### src/rtl/state_dump_reader.sv
// state_dump_reader: streams the register file, then a wrapping window of
// data memory, out over a valid/ready port tagged with source and index.
module state_dump_reader #(
  parameter int unsigned NUM_REGS   = 32,
  parameter int unsigned DMEM_WORDS = 1024,
  parameter int unsigned ADDR_W     = 10,
  parameter int unsigned DATA_W     = 32
) (
  input  logic                        clk,
  input  logic                        rst,
  input  logic                        start,
  input  logic                        abort,
  input  logic [ADDR_W-1:0]           dmem_base,
  input  logic [ADDR_W:0]             dmem_count,
  output logic [$clog2(NUM_REGS)-1:0] rf_raddr,
  input  logic [DATA_W-1:0]           rf_rdata,
  output logic [ADDR_W-1:0]           dmem_raddr,
  input  logic [DATA_W-1:0]           dmem_rdata,
  output logic                        out_valid,
  input  logic                        out_ready,
  output logic [DATA_W-1:0]           out_data,
  output logic                        out_tag,
  output logic [ADDR_W-1:0]           out_index,
  output logic                        busy,
  output logic                        done
);

  localparam int unsigned     RF_AW     = $clog2(NUM_REGS);
  localparam logic [ADDR_W:0] LAST_REG  = (ADDR_W+1)'(NUM_REGS - 1);
  localparam logic [ADDR_W:0] MAX_COUNT = (ADDR_W+1)'(DMEM_WORDS);
  localparam logic [ADDR_W:0] ONE       = (ADDR_W+1)'(1);

  typedef enum logic [1:0] {
    IDLE,
    REGS,
    MEM,
    DRAIN
  } state_e;

  state_e              state_q;
  logic [ADDR_W:0]     idx_q;
  logic [ADDR_W:0]     idx_d;
  logic [ADDR_W:0]     count_q;
  logic [ADDR_W-1:0]   base_q;
  logic                out_valid_q;
  logic                out_tag_q;
  logic                done_q;
  logic [DATA_W-1:0]   out_data_q;
  logic [ADDR_W-1:0]   out_index_q;
  logic                slot_free;
  logic [ADDR_W-1:0]   mem_addr;

  // Output slot may take a new word when empty or being emptied this edge.
  assign slot_free = !out_valid_q || out_ready;
  // Truncating add gives the wrap past the top of data memory.
  assign mem_addr  = base_q + idx_q[ADDR_W-1:0];
  assign idx_d     = idx_q + ONE;

  assign rf_raddr   = idx_q[RF_AW-1:0];
  assign dmem_raddr = mem_addr;
  assign out_valid  = out_valid_q;
  assign out_data   = out_data_q;
  assign out_tag    = out_tag_q;
  assign out_index  = out_index_q;
  assign busy       = (state_q != IDLE);
  assign done       = done_q;

  // Dump sequencer with registered output slot and done pulse.
  always_ff @(posedge clk or negedge rst) begin
    if (!rst) begin
      state_q     <= IDLE;
      idx_q       <= '0;
      count_q     <= '0;
      base_q      <= '0;
      out_valid_q <= 1'b0;
      out_tag_q   <= 1'b0;
      out_data_q  <= '0;
      out_index_q <= '0;
      done_q      <= 1'b0;
    end else begin
      done_q <= 1'b0;
      if (abort) begin
        state_q     <= IDLE;
        idx_q       <= '0;
        count_q     <= '0;
        base_q      <= '0;
        out_valid_q <= 1'b0;
      end else begin
        case (state_q)
          IDLE: begin
            if (start) begin
              base_q  <= dmem_base;
              count_q <= (dmem_count > MAX_COUNT) ? MAX_COUNT : dmem_count;
              idx_q   <= '0;
              state_q <= REGS;
            end
          end
          REGS: begin
            if (slot_free) begin
              out_valid_q <= 1'b1;
              out_data_q  <= rf_rdata;
              out_tag_q   <= 1'b0;
              out_index_q <= idx_q[ADDR_W-1:0];
              if (idx_q == LAST_REG) begin
                idx_q   <= '0;
                state_q <= (count_q == '0) ? DRAIN : MEM;
              end else begin
                idx_q <= idx_d;
              end
            end
          end
          MEM: begin
            if (slot_free) begin
              out_valid_q <= 1'b1;
              out_data_q  <= dmem_rdata;
              out_tag_q   <= 1'b1;
              out_index_q <= mem_addr;
              idx_q       <= idx_d;
              if (idx_q == count_q - ONE) begin
                state_q <= DRAIN;
              end
            end
          end
          DRAIN: begin
            if (out_valid_q && out_ready) begin
              out_valid_q <= 1'b0;
              done_q      <= 1'b1;
              state_q     <= IDLE;
            end
          end
          default: begin
            state_q     <= IDLE;
            out_valid_q <= 1'b0;
          end
        endcase
      end
    end
  end

endmodule
### config.mk
export PLATFORM = ihp-sg13g2
export DESIGN_NAME = state_dump_reader
export DESIGN_NICKNAME = d
export VERILOG_FILES = /design/src/rtl/state_dump_reader.sv
export SDC_FILE = /design/constraint.sdc
export NUM_CORES = 1
export LEC_CHECK = 0
export CAP_MARGIN = 30
export CORE_UTILIZATION = 40
export DETAILED_ROUTE_END_ITERATION = 10
export DONT_BUFFER_PORTS = 1
export PLACE_DENSITY = 0.6
export SYNTH_ARGS = -nofsm -noshare
export SYNTH_HDL_FRONTEND = slang
export SYNTH_SLANG_ARGS = --single-unit
### constraint.sdc
create_clock -name clk -period 4.1 [get_ports clk]
set_input_delay 0.205 -clock clk [delete_from_list [all_inputs] [get_ports clk]]
set_output_delay 0.205 -clock clk [all_outputs]
set_load 0.02 [all_outputs]
# ---- Word level (Yosys, flattened, before mapping)
# Cells that the tools add are included.
dict set report op_classes {
  n_eq_ne 14
  bitwise_logic 1
  add_sub_neg 3
  order_cmp 1
  muxes 37
  reduce_logical 17
}
# operator n
set op_table {}
lappend op_table {{$mux W11} 9}
lappend op_table {{$mux W32} 2}
lappend op_table {{$pmux W32 S2} 1}
lappend op_table {{$mux W10} 5}
lappend op_table {{$pmux W11 S3} 1}
lappend op_table {{$pmux W10 S2} 1}
lappend op_table {{$ne A3 B3 Y1 const B} 6}
lappend op_table {{$mux W2} 7}
lappend op_table {{$add A11 B1 Y11 const B} 1}
lappend op_table {{$eq A11 B11 Y1} 1}
lappend op_table {{$eq A11 B5 Y1 const B} 1}
lappend op_table {{$gt A11 B11 Y1 const B} 1}
lappend op_table {{$logic_not A11 Y1} 1}
lappend op_table {{$sub A11 B1 Y11 const B} 1}
lappend op_table {{$add A10 B10 Y10} 1}
lappend op_table {{$mux W1} 8}
lappend op_table {{$pmux W2 S4} 1}
lappend op_table {{$reduce_and A4 Y1} 2}
lappend op_table {{$reduce_bool A2 Y1} 4}
lappend op_table {{$reduce_and A6 Y1} 1}
lappend op_table {{$eq A2 B2 Y1 const B} 2}
lappend op_table {{$ne A2 B2 Y1 const B} 2}
lappend op_table {{$pmux W1 S2} 2}
lappend op_table {{$reduce_bool A4 Y1} 1}
lappend op_table {{other kinds (11)} 11}
dict set report word_totals {
  register_bits 79
  output_inout_bits 61
  word_cells 82
  input_bits 90
}

# ---- Logic depth before layout (Yosys ltp)
# Gate-level depths: netlist of the first run.
dict set report logic_depth {
  depth_word 6
  mapped_depth 10
  depth_no_buf 7
}

# ---- Worst setup path before layout of the first run
# OpenSTA, ideal clock, no wires.
dict set report synth_path {
  path_type {reg2out}
  start {register base_q[0]}
  end {output port dmem_raddr[9]}
  required_ns 3.895
  path_stages_with_launch 10
  setup_slack_ns 2.745
  n_path_buf 2
  arrival_ns 1.150
  path_cell_list {dfrbpq_1 > buf_4 > a21o_1 > a21oi_2 > a21oi_1 > a22oi_1 > buf_2 > a21o_1 > nand2_1 > xnor2_1}
}
dict set report synth_between {
  elab_chain_len 1
}
# element line
set synth_rtl {}
lappend synth_rtl {{from (decl)} 44} ;# logic [ADDR_W-1:0] base_q;
lappend synth_rtl {{from (signal assigned)} 92} ;# base_q <= dmem_base;
lappend synth_rtl {{$add A10 B10 Y10} 56} ;# assign mem_addr = base_q + idx_q[ADDR_W-1:0];
lappend synth_rtl {{to (decl)} 17} ;# output logic [ADDR_W-1:0] dmem_raddr,
# No other way between the ends.

# ---- Worst setup path in the final report of the first run
dict set report layout_path {
  start {register idx_q[2]}
  end {output port dmem_raddr[8]}
}
dict set report layout_between {
  elab_chain_len 1
}
# element line
set layout_rtl {}
lappend layout_rtl {{from (decl)} 41} ;# logic [ADDR_W:0] idx_q;
lappend layout_rtl {{from (signal assigned)} 108} ;# idx_q <= idx_d;
lappend layout_rtl {{from (signal assigned)} 118} ;# idx_q <= idx_d;
lappend layout_rtl {{$add A10 B10 Y10} 56}
# No other way between the ends.

==> impl_metrics.toml, run 1 <==
[run_status]
status = "finished, violations left"
violations = "fanout limit"

[power]
power_mw = 2.18
ir_drop_uv = 8320
cellPowerDensity_nw_per_um2 = 241
p_leak_nw = 750

[sta]
fmax_ghz = 0.489
hold_viol = 0
setup_viol = 0
fin_crit_ns = 2.05
slew_violations = 0
skew_ns = 0.00838
rsz0062_at_grt = "false"
fin_setup_tns_ns = 0
setup_ws_ns = 2.05
tightest_slew_ns = 0.566
max-slew-margin-rel = 0.774
fin_hold_ws_ns = 0.0215
drv_fanout = 1
finalCritPeriodShare = 0.499

[setup_path]
crit_fanout = 7
path_common_cell = "xnor2_1"
cp_slowest_cell = "xnor2_1"
crit_chain = "buf_1 -> o21ai_1 -> a21o_1 -> a21oi_1 -> a22oi_1 -> xnor2_1 -> xnor2_1"
arrival_ns = 1.84
crit_path_max_incr_delay_ns = 0.29
r2r.worst_path.cells = 9
start_kind = "flop"
cp_top_family = "compound AO/OA/AOI/OAI gates"
crit_path_end_kind = "primary output"
reg2reg_setup_slack_ns = 2.36
r2r_end = "out_data[17]"
critPathKind = "flop to primary output"
r2r_start = "state_q[1]"
crit_buf_inv = 1
cp.required_ns = 3.89

[placement]
placed_area_um2 = 8140
dp_hpwl_um = 13700
portBuffers = 0
place_ws_ns = 2.38
place_inst = 539
gp_congestion = 0.476

[clock_network]
numCtsBuffers = 17
htreeDepth = 4
clk_latency_ns = 0.30
path_clk_slew_ns = 0.03
clockBufferDepth = 2
cts_resized = 0
root_buffer = "buf_8"
cts_setup_buffers = 0
cts_tree = "done"
cts_sinks = 79

[die]
die_w_um = 180
initial_core_util = 0.416
dieArea_um2 = 32300
core_area_um2 = 20100
row_count = 37
pin_count = 151
fp.dieH_um = 180
tap_cells = 0

[grt]
grt_overflow = 0
grt_pass1_vias = 3873
track_usage = 0.0745
antenna_found_initial = 0
grt_pass1_wl_um = 27000
grt_max_degree = 80

[finish]
nNetsFinal = 656
areaGrowthSynthToFinish_pct = 7.75
multi_input_area_um2 = 3790
fin_cells = 565
post-route-util = 0.448
antenna-diode-count = 0
fillers = 1187
final-seq-area_um2 = 3870
finalInstanceArea_um2 = 9030
drive_gt1_frac = 0.0407

[hold_path]
hold_start = "dmem_base[4]"
min_to = "base_q[4]"
whs_path_depth = 2
min_path_type = "input pin to flop"

[drt]
routed_wl_um = 17700
wire_per_inst_um = 31.3
drc = 0
ant_nets = 0
vias = 3708
drtPass1Iterations = 5
viasPerCell = 6.56
drt_iter0_drc = 189

[yosys]
yosysWarningCount = 1
syn_area_um2 = 8380
ys_seq_area_frac = 0.462
syn_inst = 555
synth.distinct_cells = 35
syn_nets = 645
synth_area_leaders = "dfrbpq_1 46%, o21ai_1 7.1%, nand2_1 5.5%"
synth_area_leader_cell = "dfrbpq_1"
synth.avg_cell_area_um2 = 15.1
synth.top_cell.area_share = 0.462
ys_seq_elements = 79

[flow_run]
cap_violations = 0
==> registers in the layout (all words and copies together), names as in the netlist, 2 cells and up <==
name       count
out_data      32
idx_q         11
state_q        2
count_q       11
out_index     10
base_q        10
==> cell usage after synthesis, drive strengths merged <==
cell type and number:
nand2b 5, buf 54, and4 2, and3 5
nand3b 4, xor2 12, a21oi 48, nor2b 5
o21ai 66, inv 38, and2 40, xnor2 25
nand3 15, mux2 3, dfrbpq 79, nand4 5
a221oi 4, or3 5, nor4 4, or2 3
nor2 19, nand2 64, or4 4, nor3 10
a21o 7, a22oi 29
==> layer usage <==
| layer | wire [um] | up-vias | track usage |
|---|---|---|---|
| Metal1 | - | 1954 | - |
| Metal2 | 8910 | 1689 | 0.176 |
| Metal3 | 8510 | 61 | 0.126 |
| Metal4 | 239 | 4 | 0.000979 |
| Metal5 | 27 | - | 0 |
==> cell usage in the layout (no fill, tap or decap), drive strengths merged <==
| master | synthesis | final |
|---|---|---|
| inv | 38 | 39 |
| and3 | 5 | 5 |
| nor2 | 19 | 19 |
| dfrbpq | 79 | 79 |
| nor2b | 5 | 5 |
| nand4 | 5 | 5 |
| or4 | 4 | 4 |
| a21o | 7 | 7 |
| a22oi | 29 | 29 |
| nor3 | 10 | 10 |
| a21oi | 48 | 48 |
| mux2 | 3 | 3 |
| and2 | 40 | 40 |
| nand3 | 15 | 15 |
| xnor2 | 25 | 25 |
| or3 | 5 | 5 |
| a221oi | 4 | 4 |
| and4 | 2 | 2 |
| nor4 | 4 | 4 |
| nand2b | 5 | 5 |
| or2 | 3 | 3 |
| nand2 | 64 | 64 |
| buf | 54 | 55 |
| dlygate4sd3 | 0 | 8 |
| xor2 | 12 | 12 |
| o21ai | 66 | 66 |
| nand3b | 4 | 4 |
==> timing repair <==
action,4_1_cts,5_1_grt
hold buffers,6,2
hold endpoints to repair,8,2
setup endpoints to repair,0,0
==> worst register-to-register path: cells and delay by family, from the launching register on <==
kind / cells / stage delay (ns)
flops: 1 / 0.26
compound gates: 2 / 0.15
simple gates: 2 / 0.37
buf+inv: 5 / 0.84
==> cell type report <==
type / instances / share of cell area
inverters: 38 / 0.0231
repair buffers: 46 / 0.0450
clock buffers: 17 / 0.0830
flip-flops and latches: 79 / 0.429
clock inverters: 1 / 0.000603
multi-input cells: 384 / 0.420
==> worst max path at each step <==
stage                          from             to  slack (ns)  cells past startpoint
after floorplan           base_q[0]  dmem_raddr[9]        2.74                      9
after global placement     idx_q[2]  dmem_raddr[9]        2.41                      8
after detailed placement   idx_q[2]  dmem_raddr[8]        2.38                      7
after CTS                  idx_q[2]  dmem_raddr[8]        2.05                      7
after global routing       idx_q[2]  dmem_raddr[8]        1.88                      7
final                      idx_q[2]  dmem_raddr[8]        2.05                      7
==> report_power, final <==
| group | internal, mW | switching [mW] |
|---|---|---|
| Sequential | 1.14 | 0.0803 |
| Combinational | 0.0491 | 0.0678 |
| Clock | 0.584 | 0.251 |
==> kinds of logic after synthesis <==
group                  after synthesis  synth area share
AND/OR/NAND/NOR                    190             0.202
buffers and inverters               92            0.0860
XOR/XNOR                            37            0.0641
multiplexers                         3           0.00671
AO/OA/AOI/OAI                      154             0.179
flip-flops                          79             0.462
Power figures use the tool's default switching activity.
==> run 2, diff against run 1 <==
Settings changed: ABC_AREA from default to 1.
Clock period 4.1 ns to 2.1 ns, I/O delays scaled along.
==> impl_metrics.toml, run 2 <==
[sta]
skew_ns = 0.00333
hold_viol = 0
setup_ws_ns = 0.295
finalCritPeriodShare = 0.859
rsz0062_at_grt = "false"
fin_crit_ns = 1.80
tightest_slew_ns = 0.333
fmax_ghz = 0.554
fin_hold_ws_ns = 0.0116
max-slew-margin-rel = 0.867
setup_viol = 0
fin_setup_tns_ns = 0
slew_violations = 0
drv_fanout = 1

[setup_path]
arrival_ns = 1.70
r2r_start = "state_q[1]"
start_kind = "flop"
crit_path_end_kind = "primary output"
crit_fanout = 6
cp.required_ns = 2.00
r2r.worst_path.cells = 10
r2r_end = "out_data[17]"
reg2reg_setup_slack_ns = 0.38
critPathKind = "flop to primary output"

[clock_network]
htreeDepth = 4
cts_resized = 0
path_clk_slew_ns = 0.03
cts_setup_buffers = 0
clk_latency_ns = 0.30
cts_tree = "done"
numCtsBuffers = 17
cts_sinks = 79
clockBufferDepth = 2
root_buffer = "buf_8"

[drt]
drtPass1Iterations = 4
vias = 4023
viasPerCell = 5.92
drt_iter0_drc = 191
routed_wl_um = 19100
wire_per_inst_um = 28.1
ant_nets = 0
drc = 0

[grt]
grt_pass1_vias = 3997
antenna_found_initial = 0
grt_max_degree = 43
grt_overflow = 0
grt_pass1_wl_um = 28100
track_usage = 0.0814

[yosys]
syn_nets = 660
synth_area_leader_cell = "dfrbpq_1"
syn_area_um2 = 7950
ys_seq_area_frac = 0.487
synth.distinct_cells = 23
synth.top_cell.area_share = 0.487
ys_seq_elements = 79
synth.avg_cell_area_um2 = 13.9
synth_ff_type = "dfrbpq_1"
yosysMostFrequentCell = "nand2_1"
synth_common_cells = "90 x nand2_1, 79 x dfrbpq_1, 68 x inv_1, 68 x nor2_1, 66 x o21ai_1"
syn_inst = 570
synth_area_leaders = "dfrbpq_1 49%, nand2_1 8.2%, o21ai_1 7.5%"
yosysWarningCount = 1

[finish]
areaGrowthSynthToFinish_pct = 26.8
antenna-diode-count = 0
post-route-util = 0.527
final_common_cell = "nand2_1"
final_cell_mix = "90 x nand2_1, 79 x dfrbpq_1, 77 x dlygate4sd3_1"
nNetsFinal = 771
largest_reg_flops = 32
drive_gt1_frac = 0.0618

[die]
die_w_um = 176
dieArea_um2 = 31000
fp.dieH_um = 176
row_count = 36
pin_count = 151
initial_core_util = 0.415
tap_cells = 0
core_area_um2 = 19100

[power]
cellPowerDensity_nw_per_um2 = 603
p_seq_frac = 0.526
power_frac_comb = 0.208
clockPowerShare = 0.267
sw_frac_of_total = 0.285
switchingPower_mw = 1.73
p_int_mw = 4.34
ir_drop_uv = 7610
p_leak_nw = 640

[placement]
gp_congestion = 0.535
portBuffers = 0
place_ws_ns = 0.457
dp_hpwl_um = 13300

[run_status]
status = "finished, violations left"
violations = "fanout limit"

[hold_path]
whs_path_depth = 3
min_to = "out_data[25]"
hold_start = "dmem_rdata[25]"
min_path_type = "input pin to flop"

[flow_run]
cap_violations = 0
==> run 2: cell types whose count changed after synthesis, moves of 9 or more <==
cell	delta
a22oi_1	-23
and2_1	-40
buf_2	-13
inv_1	+31
nand2_1	+26
nand2_2	+9
nand2b_1	+29
nor2_1	+50
==> run 2: what timing repair did <==
action | in CTS | in global routing
endpoints found under the setup margin | 0 | 0
endpoints found under the hold margin | 55 | 2
hold buffers | 75 | 2
==> run 2: logic make-up after synthesis <==
group | count (synthesis) | synth area share
AOI/OAI and AO/OA | 125 | 0.144
buffers and inverters | 98 | 0.0758
xor gates and xnor gates | 23 | 0.0420
DFF | 79 | 0.487
and+or+nand+nor | 245 | 0.251
==> run 2: power by group through the flow <==
stage          Sequential (mW)  Clock [mW]  Combinational, mW
5_1_grt                   3.24        1.72               1.43
4_1_cts                   3.21        1.65               1.25
3_5_place_dp              3.22           0               1.11
6_report                  3.19        1.62               1.26
2_1_floorplan             3.07           0              0.874
3_3_place_gp              3.22           0               1.07
==> run 2: worst max-delay path by stage <==
stage	startpoint	to	slack (ns)
floorplan	count_q[1]	state_q[1]	0.76
global placement	idx_q[1]	out_index[6]	0.53
detailed placement	idx_q[1]	out_index[6]	0.46
CTS	idx_q[1]	dmem_raddr[9]	0.29
global route	idx_q[1]	dmem_raddr[8]	0.04
finish	idx_q[1]	dmem_raddr[9]	0.30
==> run 2: critical path, stage by stage, from the launching register on <==
cell,delay [ns]
dfrbpq_1,0.29
inv_1,0.11
nand2_1,0.09
a21oi_1,0.13
nand2_1,0.09
nand3_1,0.06
nand3_1,0.10
nand3_1,0.06
nand2_1,0.11
nand2_1,0.06
nand2_1,0.07
nand3_1,0.06
nand2_1,0.18
==> run 2: layout make-up <==
type                    instances  area [um2]
multi-input cells             393        3470
repair buffers                120        1600
clock inverters                 1        5.44
inverters                      70         385
fillers                      1066        9060
clock buffers                  17         749
flip-flops and latches         79        3870
==> run 2: metal layers <==
layer   track usage  wire (um)  vias to the layer above
Metal1            -          -                     2103
Metal2        0.202       9930                     1841
Metal3        0.131       8820                       79
Metal4     0.000583        390                        0
Metal5            0          0                        -
==> run 2: metrics by stage <==
step	total power [mW]	cell area, um2	cells
3_5_place_dp	4.33	8000	575
6_report	6.08	10100	680
2_1_floorplan	3.94	7950	570
3_3_place_gp	4.29	8000	575
4_1_cts	6.10	9980	668
5_1_grt	6.39	10100	680
